## src/rtl/ram_arbiter_pkg.sv

```systemverilog
// rtl/ram_arbiter_pkg.sv - shared state and requester enums for the RAM arbiter
package package_project_typedefs;

  typedef enum logic [2:0] {
    IDLE,
    RD_LO,
    RD_HI,
    RD_CAP,
    WR_LO,
    WR_HI,
    DONE
  } RamArbState;

  typedef enum logic {
    REQ_INST,
    REQ_DATA
  } RamRequester;

endpackage

```

## src/rtl/ram_arbiter.sv

```systemverilog
// rtl/ram_arbiter.sv - round-robin arbiter splitting 32-bit word transfers into two 16-bit RAM accesses
module ram_arbiter
  import package_project_typedefs::*;
#(
  parameter int ADDR_WIDTH = 32
) (
  input  logic                  clk,
  input  logic                  reset,
  input  logic                  i_req,
  input  logic [ADDR_WIDTH-1:0] i_addr,
  output logic [31:0]           i_rdata,
  output logic                  i_done,
  input  logic                  d_req,
  input  logic                  d_we,
  input  logic [ADDR_WIDTH-1:0] d_addr,
  input  logic [31:0]           d_wdata,
  output logic [31:0]           d_rdata,
  output logic                  d_done,
  input  logic [15:0]           ram_rd_data_in,
  output logic [ADDR_WIDTH-1:0] ram_rd_addr_out,
  output logic [ADDR_WIDTH-1:0] ram_wr_addr_out,
  output logic [15:0]           ram_wr_data_out,
  output logic                  ram_wr_en,
  output logic                  busy
);

  RamArbState            state_q, state_d;
  RamRequester           owner_q, owner_d;
  RamRequester           last_owner_q, last_owner_d;
  logic                  we_q, we_d;
  logic [ADDR_WIDTH-1:0] addr_q, addr_d;
  logic [31:0]           wdata_q, wdata_d;
  logic [15:0]           lo_q, lo_d;
  logic [31:0]           i_rdata_q, i_rdata_d;
  logic [31:0]           d_rdata_q, d_rdata_d;
  logic                  grant_data;
  logic [ADDR_WIDTH-1:0] addr_hi;

  // Byte bits [1:0] only select bytes within the word and are dropped.
  logic unused_addr_bits;
  assign unused_addr_bits = ^{i_addr[1:0], d_addr[1:0]};

  assign addr_hi = addr_q + ADDR_WIDTH'(1);

  always_ff @(posedge clk) begin
    if (reset) begin
      state_q      <= IDLE;
      owner_q      <= REQ_INST;
      last_owner_q <= REQ_INST;
      we_q         <= 1'b0;
      addr_q       <= '0;
      wdata_q      <= '0;
      lo_q         <= '0;
      i_rdata_q    <= '0;
      d_rdata_q    <= '0;
    end else begin
      state_q      <= state_d;
      owner_q      <= owner_d;
      last_owner_q <= last_owner_d;
      we_q         <= we_d;
      addr_q       <= addr_d;
      wdata_q      <= wdata_d;
      lo_q         <= lo_d;
      i_rdata_q    <= i_rdata_d;
      d_rdata_q    <= d_rdata_d;
    end
  end

  always_comb begin
    state_d      = state_q;
    owner_d      = owner_q;
    last_owner_d = last_owner_q;
    we_d         = we_q;
    addr_d       = addr_q;
    wdata_d      = wdata_q;
    lo_d         = lo_q;
    i_rdata_d    = i_rdata_q;
    d_rdata_d    = d_rdata_q;
    grant_data   = 1'b0;

    case (state_q)
      IDLE: begin
        if (i_req || d_req) begin
          // On a tie the side that did not own the port last time wins.
          grant_data   = d_req && (!i_req || last_owner_q == REQ_INST);
          owner_d      = grant_data ? REQ_DATA : REQ_INST;
          last_owner_d = owner_d;
          we_d         = grant_data && d_we;
          addr_d       = grant_data ? {1'b0, d_addr[ADDR_WIDTH-1:2], 1'b0}
                                    : {1'b0, i_addr[ADDR_WIDTH-1:2], 1'b0};
          wdata_d      = grant_data ? d_wdata : 32'h0;
          state_d      = we_d ? WR_LO : RD_LO;
        end
      end
      RD_LO:  state_d = RD_HI;
      RD_HI: begin
        lo_d    = ram_rd_data_in;
        state_d = RD_CAP;
      end
      RD_CAP: begin
        if (owner_q == REQ_DATA) d_rdata_d = {ram_rd_data_in, lo_q};
        else                     i_rdata_d = {ram_rd_data_in, lo_q};
        state_d = DONE;
      end
      WR_LO:  state_d = WR_HI;
      WR_HI:  state_d = DONE;
      DONE:   state_d = IDLE;
      default: state_d = IDLE;
    endcase
  end

  always_comb begin
    ram_rd_addr_out = '0;
    ram_wr_addr_out = '0;
    ram_wr_data_out = '0;
    ram_wr_en       = 1'b0;
    i_done          = 1'b0;
    d_done          = 1'b0;

    case (state_q)
      RD_LO: ram_rd_addr_out = addr_q;
      RD_HI: ram_rd_addr_out = addr_hi;
      WR_LO: begin
        ram_wr_en       = 1'b1;
        ram_wr_addr_out = addr_q;
        ram_wr_data_out = wdata_q[15:0];
      end
      WR_HI: begin
        ram_wr_en       = 1'b1;
        ram_wr_addr_out = addr_hi;
        ram_wr_data_out = wdata_q[31:16];
      end
      DONE: begin
        i_done = (owner_q == REQ_INST);
        d_done = (owner_q == REQ_DATA);
      end
      default: ;
    endcase
  end

  assign i_rdata = i_rdata_q;
  assign d_rdata = d_rdata_q;
  assign busy    = (state_q != IDLE);

endmodule
```

## config.mk

```make
export PLATFORM = ihp-sg13g2
export DESIGN_NAME = ram_arbiter
export DESIGN_NICKNAME = d
export VERILOG_FILES = /design/src/rtl/ram_arbiter_pkg.sv /design/src/rtl/ram_arbiter.sv
export SDC_FILE = /design/constraint.sdc
export NUM_CORES = 1
export LEC_CHECK = 0
export BUFFER_PORTS_ARGS = -buffer_cell sg13g2_buf_2
export CAP_MARGIN = 20
export CELL_PAD_IN_SITES_DETAIL_PLACEMENT = 2
export CELL_PAD_IN_SITES_GLOBAL_PLACEMENT = 2
export CORE_MARGIN = 24
export CORE_UTILIZATION = 34
export CTS_CLUSTER_SIZE = 5
export DETAILED_ROUTE_END_ITERATION = 7
export HOLD_SLACK_MARGIN = 0.1
export PLACE_DENSITY = 0.86
export RECOVER_POWER = 50
export SYNTH_ARGS = -nofsm -noshare
export SYNTH_HDL_FRONTEND = slang
export SYNTH_SLANG_ARGS = --single-unit
```

## constraint.sdc

```tcl
create_clock -name clk -period 1.2 [get_ports clk]
set_input_delay 0.06 -clock clk [delete_from_list [all_inputs] [get_ports clk]]
set_output_delay 0.06 -clock clk [all_outputs]
set_load 0.03 [all_outputs]
```

==> run summary, run 1 <==
run status -> complete, but fails checks
violated checks -> max-fanout violations, negative setup slack
TritonRoute pass-1 iters -> 5
syn avg cell area -> 16.5 µm²
worst min-delay path category -> in -> reg
drt total wl -> 90.3 mm
Tot GR Track Use -> 0.145
CP startpoint kind -> flop
Final min period -> 1.63 ns
kind of critical path -> reg -> reg
post-synth top area cell -> dfrbpq_1
final core utilization -> 0.625
Vias/cell -> 7.05
H-tree depth -> 5
crit end category -> flop
Cell Pwr Density -> 730 nW/µm²
fin crit share -> 1.36
CTS tree -> done
Layout Nets -> 1712
via count -> 11300
RSZ-0062 raised after global routing -> yes
clock transition at the registers of the reported paths -> 0.04 ns
DP Wirelength -> 38.1 mm
DP Worst Slack -> -0.446 ns
FF+latch count, synth -> 146
Placer Congestion -> 0.600
Crit path required time -> 1.37 ns
Clock Skew -> 0.0159 ns
LEAKAGE -> 1.28 µW
# rows -> 54
fmax -> 0.614 GHz
antenna cells -> 0
DR iter-0 viols -> 1142
DR DRC count -> 0
fin worst setup slack -> -0.429 ns
Fin. Hold Viols -> 0
Final ANT Viol Nets -> 0
I/O pins -> 265
CORE AREA -> 42600 µm²
setup TNS -> -27.13 ns
Mapped Cells -> 899
leading cell types by count after synthesis -> 163 x a21oi_1, 146 x dfrbpq_1, 114 x o21ai_1
gr ovfl total -> 0
Relative slew margins -> 0.870
die area -> 66100 µm²
# setup viols final -> 166
Die Y -> 257 µm
clock sinks -> 146
port bufs -> 258
crit path DAT -> 1.80 ns
Die W -> 257 µm
antenna violations before repair -> 0
Critical Path Fanout Max -> 7
ys flop type -> dfrbpq_1
vias in the first global route -> 11000
largest cells by area after synthesis -> dfrbpq_1 48%, a21oi_1 9.9%, o21ai_1 7.0%
WL per Instance -> 56.2 µm
Filler Cells Inserted -> 2327
CTS buffer count -> 49
Area Growth Syn to Fin -> 79.1%
first-pass GRT wire length -> 103 mm
pin count of the biggest net entering global routing -> 17
layout cell share with drive strength beyond 1 -> 0.386
max-fanout violation count -> 1
Syn. warnings -> 1
Unique masters post-synth -> 29
Initial Util -> 0.349
Worst-Skew Late Latency -> 0.39 ns
Final Hold Slack -> 0.279 ns
sequential fraction of the synthesis area -> 0.481
Slew Limit Fails -> 0
Yosys top cell area share -> 0.481
Netlist Area Pre-Place -> 14900 µm²
Max VDD drop -> 0.0111 V
Max-Cap Viols -> 0
Worst-Margin Slew -> 0.325 ns
Clock Tree Buf Depth -> 3
n_taps -> 0
count leader, synth -> a21oi_1
Root Driver -> buf_8
==> state kept, by name, summed over array words and instances (netlist names) <==
signal / cells
last_owner_q: 1
addr_q: 30
lo_q: 16
state_q: 3
i_rdata: 32
wdata_q: 32
d_rdata: 32
==> kinds of logic after synthesis <==
kind of cell	after synthesis	synth area share
compound gates	277	0.169
buf+inv	154	0.106
flops	146	0.481
other cells	2	0.000976
simple gates	320	0.243
==> worst paths after layout <==
kind | slack [ns] | cells past startpoint | to | start
min | 0.28 | 4 | wdata_q[13] | d_wdata[13]
min reg2reg | 0.32 | 2 | d_rdata[24] | d_rdata[24]
max | -0.43 | 10 | addr_q[6] | state_q[1]
max reg2reg | -0.43 | 10 | addr_q[6] | state_q[1]
==> timing repair <==
item                                   CTS  global route
pin swaps                               36            92
endpoints found under the hold margin  127             0
hold buffers                           113             0
cloned                                   0             0
setup endpoints to repair              140           175
gates resized for setup                273           264
setup buffers                           18            34
==> per-stage QoR <==
stage | power [µW] | cell area, µm² | cells
4_1_cts | 16700 | 24100 | 1577
5_1_grt | 19700 | 26600 | 1607
3_3_place_gp | 9570 | 18600 | 1381
6_report | 19400 | 26600 | 1607
2_1_floorplan | 8920 | 15900 | 1045
3_5_place_dp | 9680 | 18600 | 1383
==> worst max-delay path, stage by stage, from the launching register on <==
cell	delay, ns
dfrbpq_2	0.22
buf_8	0.09
buf_8	0.07
nor3_2	0.15
buf_2	0.13
buf_8	0.08
buf_16	0.09
buf_16	0.07
buf_2	0.09
a21oi_1	0.11
nor4_1	0.31
==> where the power goes <==
| group | switching [µW] | total [µW] | internal, µW |
|---|---|---|---|
| registers | 342 | 7390 | 7050 |
| clock network | 2380 | 6390 | 4000 |
| logic | 2730 | 5670 | 2940 |
| total | 5460 | 19400 | 14000 |
==> cell type report <==
type / instances / area (µm²) / area share
Sequential cell: 146 / 7160 / 0.269
Tie cell: 148 / 1070 / 0.0403
Multi-Input combinational cell: 597 / 7110 / 0.267
Clock buffer: 49 / 1500 / 0.0565
Clock inverter: 14 / 76.2 / 0.00286
Timing Repair Buffer: 615 / 9480 / 0.356
Inverter: 38 / 229 / 0.00858
==> routing by layer <==
| metal | global-route usage | routed length (µm) | vias up |
|---|---|---|---|
| Metal2 | 0.367 | 45100 | 6087 |
| Metal5 | 0.000369 | 56 | - |
| Metal3 | 0.223 | 40200 | 655 |
| Metal1 | - | - | 4585 |
| Metal4 | 0.00290 | 5000 | 7 |
==> cell usage in the layout (no fill, tap or decap), drive strengths merged <==
cell         count
nor3             4
buf            552
or3             34
dlygate4sd3    112
nand3           17
and2            63
nor2             5
nand2           19
nand4           33
dfrbpq         146
nor4            90
tielo            2
nand2b          20
or2              2
tiehi          146
inv             52
nand3b          31
a21oi          163
nor2b            2
o21ai          114
No activity file was read; power rests on OpenSTA's default activity.
==> inputs of run 2 (changes only) <==
--- a/config.mk
+++ b/config.mk
@@ -5,17 +5,20 @@
 export SDC_FILE = /design/constraint.sdc
 export NUM_CORES = 1
 export LEC_CHECK = 0
+export ABC_AREA = 1
 export BUFFER_PORTS_ARGS = -buffer_cell sg13g2_buf_2
 export CAP_MARGIN = 20
 export CELL_PAD_IN_SITES_DETAIL_PLACEMENT = 2
 export CELL_PAD_IN_SITES_GLOBAL_PLACEMENT = 2
 export CORE_MARGIN = 24
-export CORE_UTILIZATION = 34
+export CORE_UTILIZATION = 32
 export CTS_CLUSTER_SIZE = 5
 export DETAILED_ROUTE_END_ITERATION = 7
 export HOLD_SLACK_MARGIN = 0.1
-export PLACE_DENSITY = 0.86
+export PLACE_DENSITY = 0.85
 export RECOVER_POWER = 50
+export REMOVE_ABC_BUFFERS = 1
 export SYNTH_ARGS = -nofsm -noshare
 export SYNTH_HDL_FRONTEND = slang
 export SYNTH_SLANG_ARGS = --single-unit
+export TNS_END_PERCENT = 30
==> run 2 against run 1 <==
  * The run still ends with max-fanout violations, negative setup slack unresolved
  * Die area is 2.0% higher
  * Register-to-register slack better by 0.20 ns
  * First-iteration DRC count is 34% lower
  * Worst hold slack better by 0.0082 ns
  * Non-clock buffer count is 92 lower
  * Count of clock-buffer cells in the layout stayed put
  * Setup slack better by 0.14 ns
  * Wire length is 30% lower
  * Sequential power is 6.8% higher
  * Via count is 18% lower
  * Largest power group unchanged
  * Highest routed layer unchanged
==> run summary, run 2 <==
RSZ-0062 raised after global routing -> yes
leading cell types by count after synthesis -> 238 x nand2_1, 224 x nor2_1, 146 x dfrbpq_1
Mapped Cells -> 982 (+9.2%)
Area Growth Syn to Fin -> 60.7%
CTS tree -> done
FF-to-FF End -> wdata_q[21]
gr ovfl total -> 0 (unchanged)
total power -> 19600 µW (+0.89%)
largest cells by area after synthesis -> dfrbpq_1 50%, nand2_1 12%, nor2_1 11%
post-synth top area cell -> dfrbpq_1
max-fanout violation count -> 1 (unchanged)
fin worst setup slack -> -0.285 ns (+0.144 ns)
worst r2r src -> state_q[0]
hold_sp -> ram_rd_data_in[15]
setup TNS -> -18.50 ns (+8.63 ns)
Yosys top cell area share -> 0.499 (+0.0179)
syn avg cell area -> 14.6 µm² (-12%)
most common library cell in the layout ignoring fill and taps -> nand2_1
Placer Congestion -> 0.586 (-2.4%)
Cell Count Post-Placement -> 1434 (+3.7%)
layout cell share with drive strength beyond 1 -> 0.301 (-0.0845)
count leader, synth -> nand2_1
via count -> 9241 (-18%)
Clock Skew -> 0.0174 ns (+0.00148 ns)
Clock Tree Buf Depth -> 3 (unchanged)
Fin. Hold Viols -> 0 (unchanged)
CP startpoint kind -> flop
CTS buffer count -> 49 (unchanged)
FF-to-FF path depth -> 10 (unchanged)
fin crit share -> 1.24 (-0.120)
antenna violations before repair -> 0 (unchanged)
vias in the first global route -> 9825 (-11%)
clock sinks -> 146 (unchanged)
H-tree depth -> 5 (unchanged)
Die W -> 260 µm (+0.99%)
WL per Instance -> 38.7 µm (-31%)
first-pass GRT wire length -> 85.9 mm (-17%)
pin count of the biggest net entering global routing -> 17 (unchanged)
die area -> 67400 µm² (+2.0%)
Max VDD drop -> 0.0402 V (+260%)
Tot GR Track Use -> 0.114 (-0.0310)
LEAKAGE -> 1.48 µW (+15%)
ys flop type -> dfrbpq_1
Netlist Area Pre-Place -> 14300 µm² (-3.6%)
Layout Nets -> 1748 (+2.1%)
violated checks -> max-fanout violations, negative setup slack
antenna cells -> 0 (unchanged)
Unique masters post-synth -> 21 (-28%)
Final min period -> 1.49 ns (-0.144 ns)
Final ANT Viol Nets -> 0 (unchanged)
Worst-Margin Slew -> 0.268 ns (-0.0570 ns)
Cell Pwr Density -> 852 nW/µm² (+17%)
flop-to-flop setup slack -> -0.23 ns (+0.20 ns)
DR DRC count -> 0 (unchanged)
hold path endpoint -> i_rdata[31]
TritonRoute pass-1 iters -> 5 (unchanged)
drt total wl -> 63.6 mm (-30%)
# rows -> 55 (+1.9%)
fin cells -> 1643 (+2.2%)
hold-critical path depth -> 4 (unchanged)
worst min-delay path category -> in -> reg
Root Driver -> buf_8
Initial Util -> 0.326 (-0.0224)
Final Hold Slack -> 0.287 ns (+0.00817 ns)
Die Y -> 260 µm (+0.99%)
CORE AREA -> 43900 µm² (+3.0%)
placed cell areas -> 17900 µm² (-3.5%)
I/O pins -> 265 (unchanged)
DP Wirelength -> 34.0 mm (-11%)
fmax -> 0.673 GHz (+9.7%)
FF+latch count, synth -> 146 (unchanged)
n_taps -> 0 (unchanged)
Syn. warnings -> 1 (unchanged)
Critical Path Fanout Max -> 7 (unchanged)
Max-Cap Viols -> 0 (unchanged)
# setup viols final -> 167 (+0.60%)
clock transition at the registers of the reported paths -> 0.03 ns (about the same)
kind of critical path -> reg -> out
crit path DAT -> 1.43 ns (-0.37 ns)
Vias/cell -> 5.62 (-20%)
Crit path required time -> 1.14 ns (-0.23 ns)
run status -> complete, but fails checks
design area -> 23000 µm² (-13%)
Worst-Skew Late Latency -> 0.38 ns (about the same)
Relative slew margins -> 0.893 (+0.0227)
most frequent cells in the layout -> 220 x nand2_1, 190 x buf_2, 168 x nor2_1
Slew Limit Fails -> 0 (unchanged)
crit end category -> output port
port bufs -> 258 (unchanged)
Filler Cells Inserted -> 2761 (+19%)
DR iter-0 viols -> 757 (-34%)
sequential fraction of the synthesis area -> 0.499 (+0.0179)
-- run 2: changes by cell type in the layout (fill, tap and decap cells not counted), moves of 42 or more --
cell     delta
a21oi_1    -70
a21oi_2    -42
buf_8      -58
nand2_1   +203
nor2_1    +166
nor2_2     +62
nor2b_1    +58
nor3_2     +58
nor4_2     -82
o21ai_1    -79
-- run 2: cell type report --
class	count	area, µm²	area share
tie cells	148	1070	0.0466
multi-input cells	690	6190	0.269
flip-flops and latches	146	7160	0.311
repair buffers	523	6610	0.287
clock inverters	14	76.2	0.00331
inverters	73	423	0.0183
clock buffers	49	1500	0.0653
-- run 2: kinds of logic after synthesis --
kind of cell,Yosys count,synth area share
and+or+nand+nor,604,0.356
buffers and inverters,144,0.0894
AOI/OAI and AO/OA,86,0.0544
other,2,0.00101
DFF,146,0.499
-- run 2: report_power, final --
group | internal, µW | switching, µW
clock | 3990 | 1960
combinational | 2360 | 3430
sequential | 7590 | 298
-- run 2: per-layer routing --
metal,GRT usage,up-vias,wire length (µm)
Metal5,0,-,27
Metal4,0.00601,3,2380
Metal3,0.160,244,24900
Metal2,0.304,4684,36300
Metal1,-,4310,-
-- run 2: worst max path at each step --
stage / from / endpoint / slack, ns / cells after the start
CTS: state_q[1] / ram_wr_addr_out[2] / -0.13 / 6
global route: state_q[0] / ram_rd_addr_out[24] / -0.38 / 7
floorplan: last_owner_q / addr_q[10] / -0.91 / 6
detailed placement: state_q[1] / d_rdata[28] / -0.05 / 7
finish: state_q[1] / ram_wr_data_out[6] / -0.29 / 8
global placement: state_q[1] / d_rdata[0] / 0.004 / 7
-- run 2: stage by stage --
step / utilization / worst slack, ns
floorplan: - / -0.910
global placement: 0.409 / 0.00413
detailed placement: 0.409 / -0.0519
CTS: 0.508 / -0.128
global route: 0.525 / -0.375
finish: 0.525 / -0.285
-- run 2: repair_timing --
action,4_1_cts,5_1_grt
hold buffers,112,0
endpoints found under the hold margin,112,0
resized for setup,127,133
pin swaps,12,13
endpoints found under the setup margin,101,186
setup buffers,23,12
-- run 2: critical path, stage by stage (launching register included) --
cell and delay [ns]:
dfrbpq_2 0.22, inv_8 0.03, nand2_2 0.11, nor2_2 0.12, buf_2 0.11, inv_4 0.05, buf_8 0.09, o21ai_1 0.15
buf_4 0.17
==> inputs of run 3 (changes only) <==
--- a/config.mk
+++ b/config.mk
@@ -5,19 +5,20 @@
 export SDC_FILE = /design/constraint.sdc
 export NUM_CORES = 1
 export LEC_CHECK = 0
-export ABC_AREA = 1
 export BUFFER_PORTS_ARGS = -buffer_cell sg13g2_buf_2
 export CAP_MARGIN = 20
 export CELL_PAD_IN_SITES_DETAIL_PLACEMENT = 2
 export CELL_PAD_IN_SITES_GLOBAL_PLACEMENT = 2
 export CORE_MARGIN = 24
-export CORE_UTILIZATION = 32
+export CORE_UTILIZATION = 34
+export CTS_CLUSTER_DIAMETER = 200
 export CTS_CLUSTER_SIZE = 5
 export DETAILED_ROUTE_END_ITERATION = 7
 export HOLD_SLACK_MARGIN = 0.1
-export PLACE_DENSITY = 0.85
+export PLACE_DENSITY = 0.86
 export RECOVER_POWER = 50
 export REMOVE_ABC_BUFFERS = 1
+export SLEW_MARGIN = 20
 export SYNTH_ARGS = -nofsm -noshare
 export SYNTH_HDL_FRONTEND = slang
 export SYNTH_SLANG_ARGS = --single-unit
==> run 3 against run 2 <==
  * The flow still finishes with violations (max-fanout violations, negative setup slack)
  * Critical path depth decreased by 1
  * Worst hold slack worse by 0.017 ns
  * Final cell count is 4.1% lower
  * Final area increased by 6.5%
  * Critical endpoint is now addr_q[17]
  * Largest cell class is now buffers
==> run summary, run 3 (synthesis results as in run 1) <==
run status -> complete, but fails checks
violated checks -> max-fanout violations, negative setup slack
Crit path required time -> 1.37 ns (+0.23 ns)
Layout Nets -> 1680 (-3.9%)
antenna violations before repair -> 0 (unchanged)
Top delay family on crit path -> buffers and inverters
Vias/cell -> 6.72 (+20%)
CP startpoint kind -> flop
Die Y -> 257 µm (-0.98%)
drt total wl -> 76.0 mm (+19%)
clock transition at the registers of the reported paths -> 0.03 ns (about the same)
vias in the first global route -> 10700 (+8.6%)
slowest cell delay on critical path -> 0.28 ns (+0.06 ns)
final core utilization -> 0.575 (+0.0508)
Worst-Skew Late Latency -> 0.38 ns (about the same)
DR DRC count -> 0 (unchanged)
CTS buffer count -> 49 (unchanged)
Critical Path Fanout Max -> 8 (+1)
LEAKAGE -> 1.34 µW (-9.1%)
H-tree depth -> 5 (unchanged)
Slew Limit Fails -> 0 (unchanged)
# setup viols final -> 185 (+11%)
n_taps -> 0 (unchanged)
worst min-delay path category -> in -> reg
TritonRoute pass-1 iters -> 5 (unchanged)
clock sinks -> 146 (unchanged)
max-fanout violation count -> 1 (unchanged)
Bufs and invs on worst path -> 4 (-1)
Placer Congestion -> 0.598 (+2.0%)
most frequent CP cell -> buf_8
Max VDD drop -> 0.0169 V (-58%)
Final min period -> 1.41 ns (-0.0802 ns)
crit path cell chain -> buf_1, nor3_2, buf_8, buf_8, buf_4, a21oi_1, nor4_1
RSZ-0062 raised after global routing -> yes
fin crit share -> 1.17 (-0.0668)
slowest cell on the critical path -> nor4_1
most frequent cells in the layout -> 185 x buf_2, 163 x buf_1, 146 x tiehi
DR iter-0 viols -> 1082 (+43%)
Root Driver -> buf_8
Metal3 wire len -> 32.9 mm (+32%)
# rows -> 54 (-1.8%)
flop-to-flop setup slack -> -0.21 ns (+0.02 ns)
Final ANT Viol Nets -> 0 (unchanged)
most common library cell in the layout ignoring fill and taps -> buf_2
via count -> 10600 (+15%)
Area Growth Syn to Fin -> 65.0%
gr ovfl total -> 0 (unchanged)
fmax -> 0.712 GHz (+5.7%)
crit path DAT -> 1.58 ns (+0.15 ns)
Metal2 wire length -> 37.7 mm (+3.9%)
antenna cells -> 0 (unchanged)
Fin. Hold Viols -> 0 (unchanged)
CTS tree -> done
die area -> 66100 µm² (-1.9%)
Cell Pwr Density -> 708 nW/µm² (-17%)
Clock Skew -> 0.00998 ns (-0.00741 ns)
Die W -> 257 µm (-0.98%)
pin count of the biggest net entering global routing -> 17 (unchanged)
Initial Util -> 0.349 (+0.0224)
Relative slew margins -> 0.851 (-0.0419)
first-pass GRT wire length -> 96.6 mm (+12%)
Filler Cells Inserted -> 2502 (-9.4%)
WL per Instance -> 48.2 µm (+25%)
layout cell share with drive strength beyond 1 -> 0.320 (+0.0187)
I/O pins -> 265 (unchanged)
crit end category -> flop
Worst-Margin Slew -> 0.373 ns (+0.105 ns)
fin worst setup slack -> -0.205 ns (+0.0802 ns)
Clock Tree Buf Depth -> 3 (unchanged)
Metal4 routed WL -> 5.34 mm (+120%)
Max-Cap Viols -> 0 (unchanged)
port bufs -> 258 (unchanged)
kind of critical path -> reg -> reg
CORE AREA -> 42600 µm² (-2.9%)
Tot GR Track Use -> 0.135 (+0.0212)
DP Wirelength -> 37.5 mm (+10%)
Final Hold Slack -> 0.270 ns (-0.0174 ns)
==> run 3: repair_timing <==
item | CTS | global route
setup buffers | 21 | 6
gates resized for setup | 203 | 165
pin swaps | 7 | 42
setup endpoints to repair | 92 | 205
hold buffers | 112 | 0
endpoints found under the hold margin | 113 | 0
==> run 3: layout make-up <==
cell class / instances / area (µm²) / share of cell area
Tie cell: 148 / 1070 / 0.0438
Sequential cell: 146 / 7160 / 0.292
Clock buffer: 49 / 1500 / 0.0613
Inverter: 38 / 230 / 0.00939
Timing Repair Buffer: 583 / 7670 / 0.313
Clock inverter: 14 / 76.2 / 0.00311
Multi-Input combinational cell: 597 / 6810 / 0.278
==> run 3: path summary, 6_finish.rpt <==
kind,depth (start not counted),startpoint,endpoint
hold reg to reg,2,d_rdata[29],d_rdata[29]
setup / recovery,7,state_q[1],addr_q[17]
setup reg to reg,7,state_q[1],addr_q[17]
hold / removal,4,ram_rd_data_in[12],lo_q[12]
==> run 3: power breakdown <==
group / total (µW) / switching [µW] / internal (µW)
sequential: 7370 / 313 / 7060
combinational: 3950 / 2250 / 1700
clock: 6030 / 2040 / 3990
==> run 3: stage by stage <==
stage          power (µW)  TNS (ns)  worst slack, ns  area [µm²]  cells
3_3_place_gp         9600         0           0.0754       18600   1380
6_report            17400    -17.23           -0.205       24500   1575
3_5_place_dp         9710    -0.151          -0.0570       18600   1381
2_1_floorplan        8420   -250.04            -2.30       14600    929
5_1_grt             17800    -35.41           -0.276       24500   1575
4_1_cts             16200    -10.38           -0.154       23500   1576
==> run 3: routing by layer <==
layer	GRT usage	vias to the layer above	part of all wire
Metal1	-	4536	-
Metal2	0.332	5466	0.50
Metal3	0.206	580	0.43
Metal4	0.0166	6	0.070
Metal5	0	-	0.00034
==> run 3: tightest hold or removal path, stage by stage <==
cell	delay (ns)
dlygate4sd3_1	0.36
buf_2	0.09
nand3_1	0.04
a21oi_1	0.05
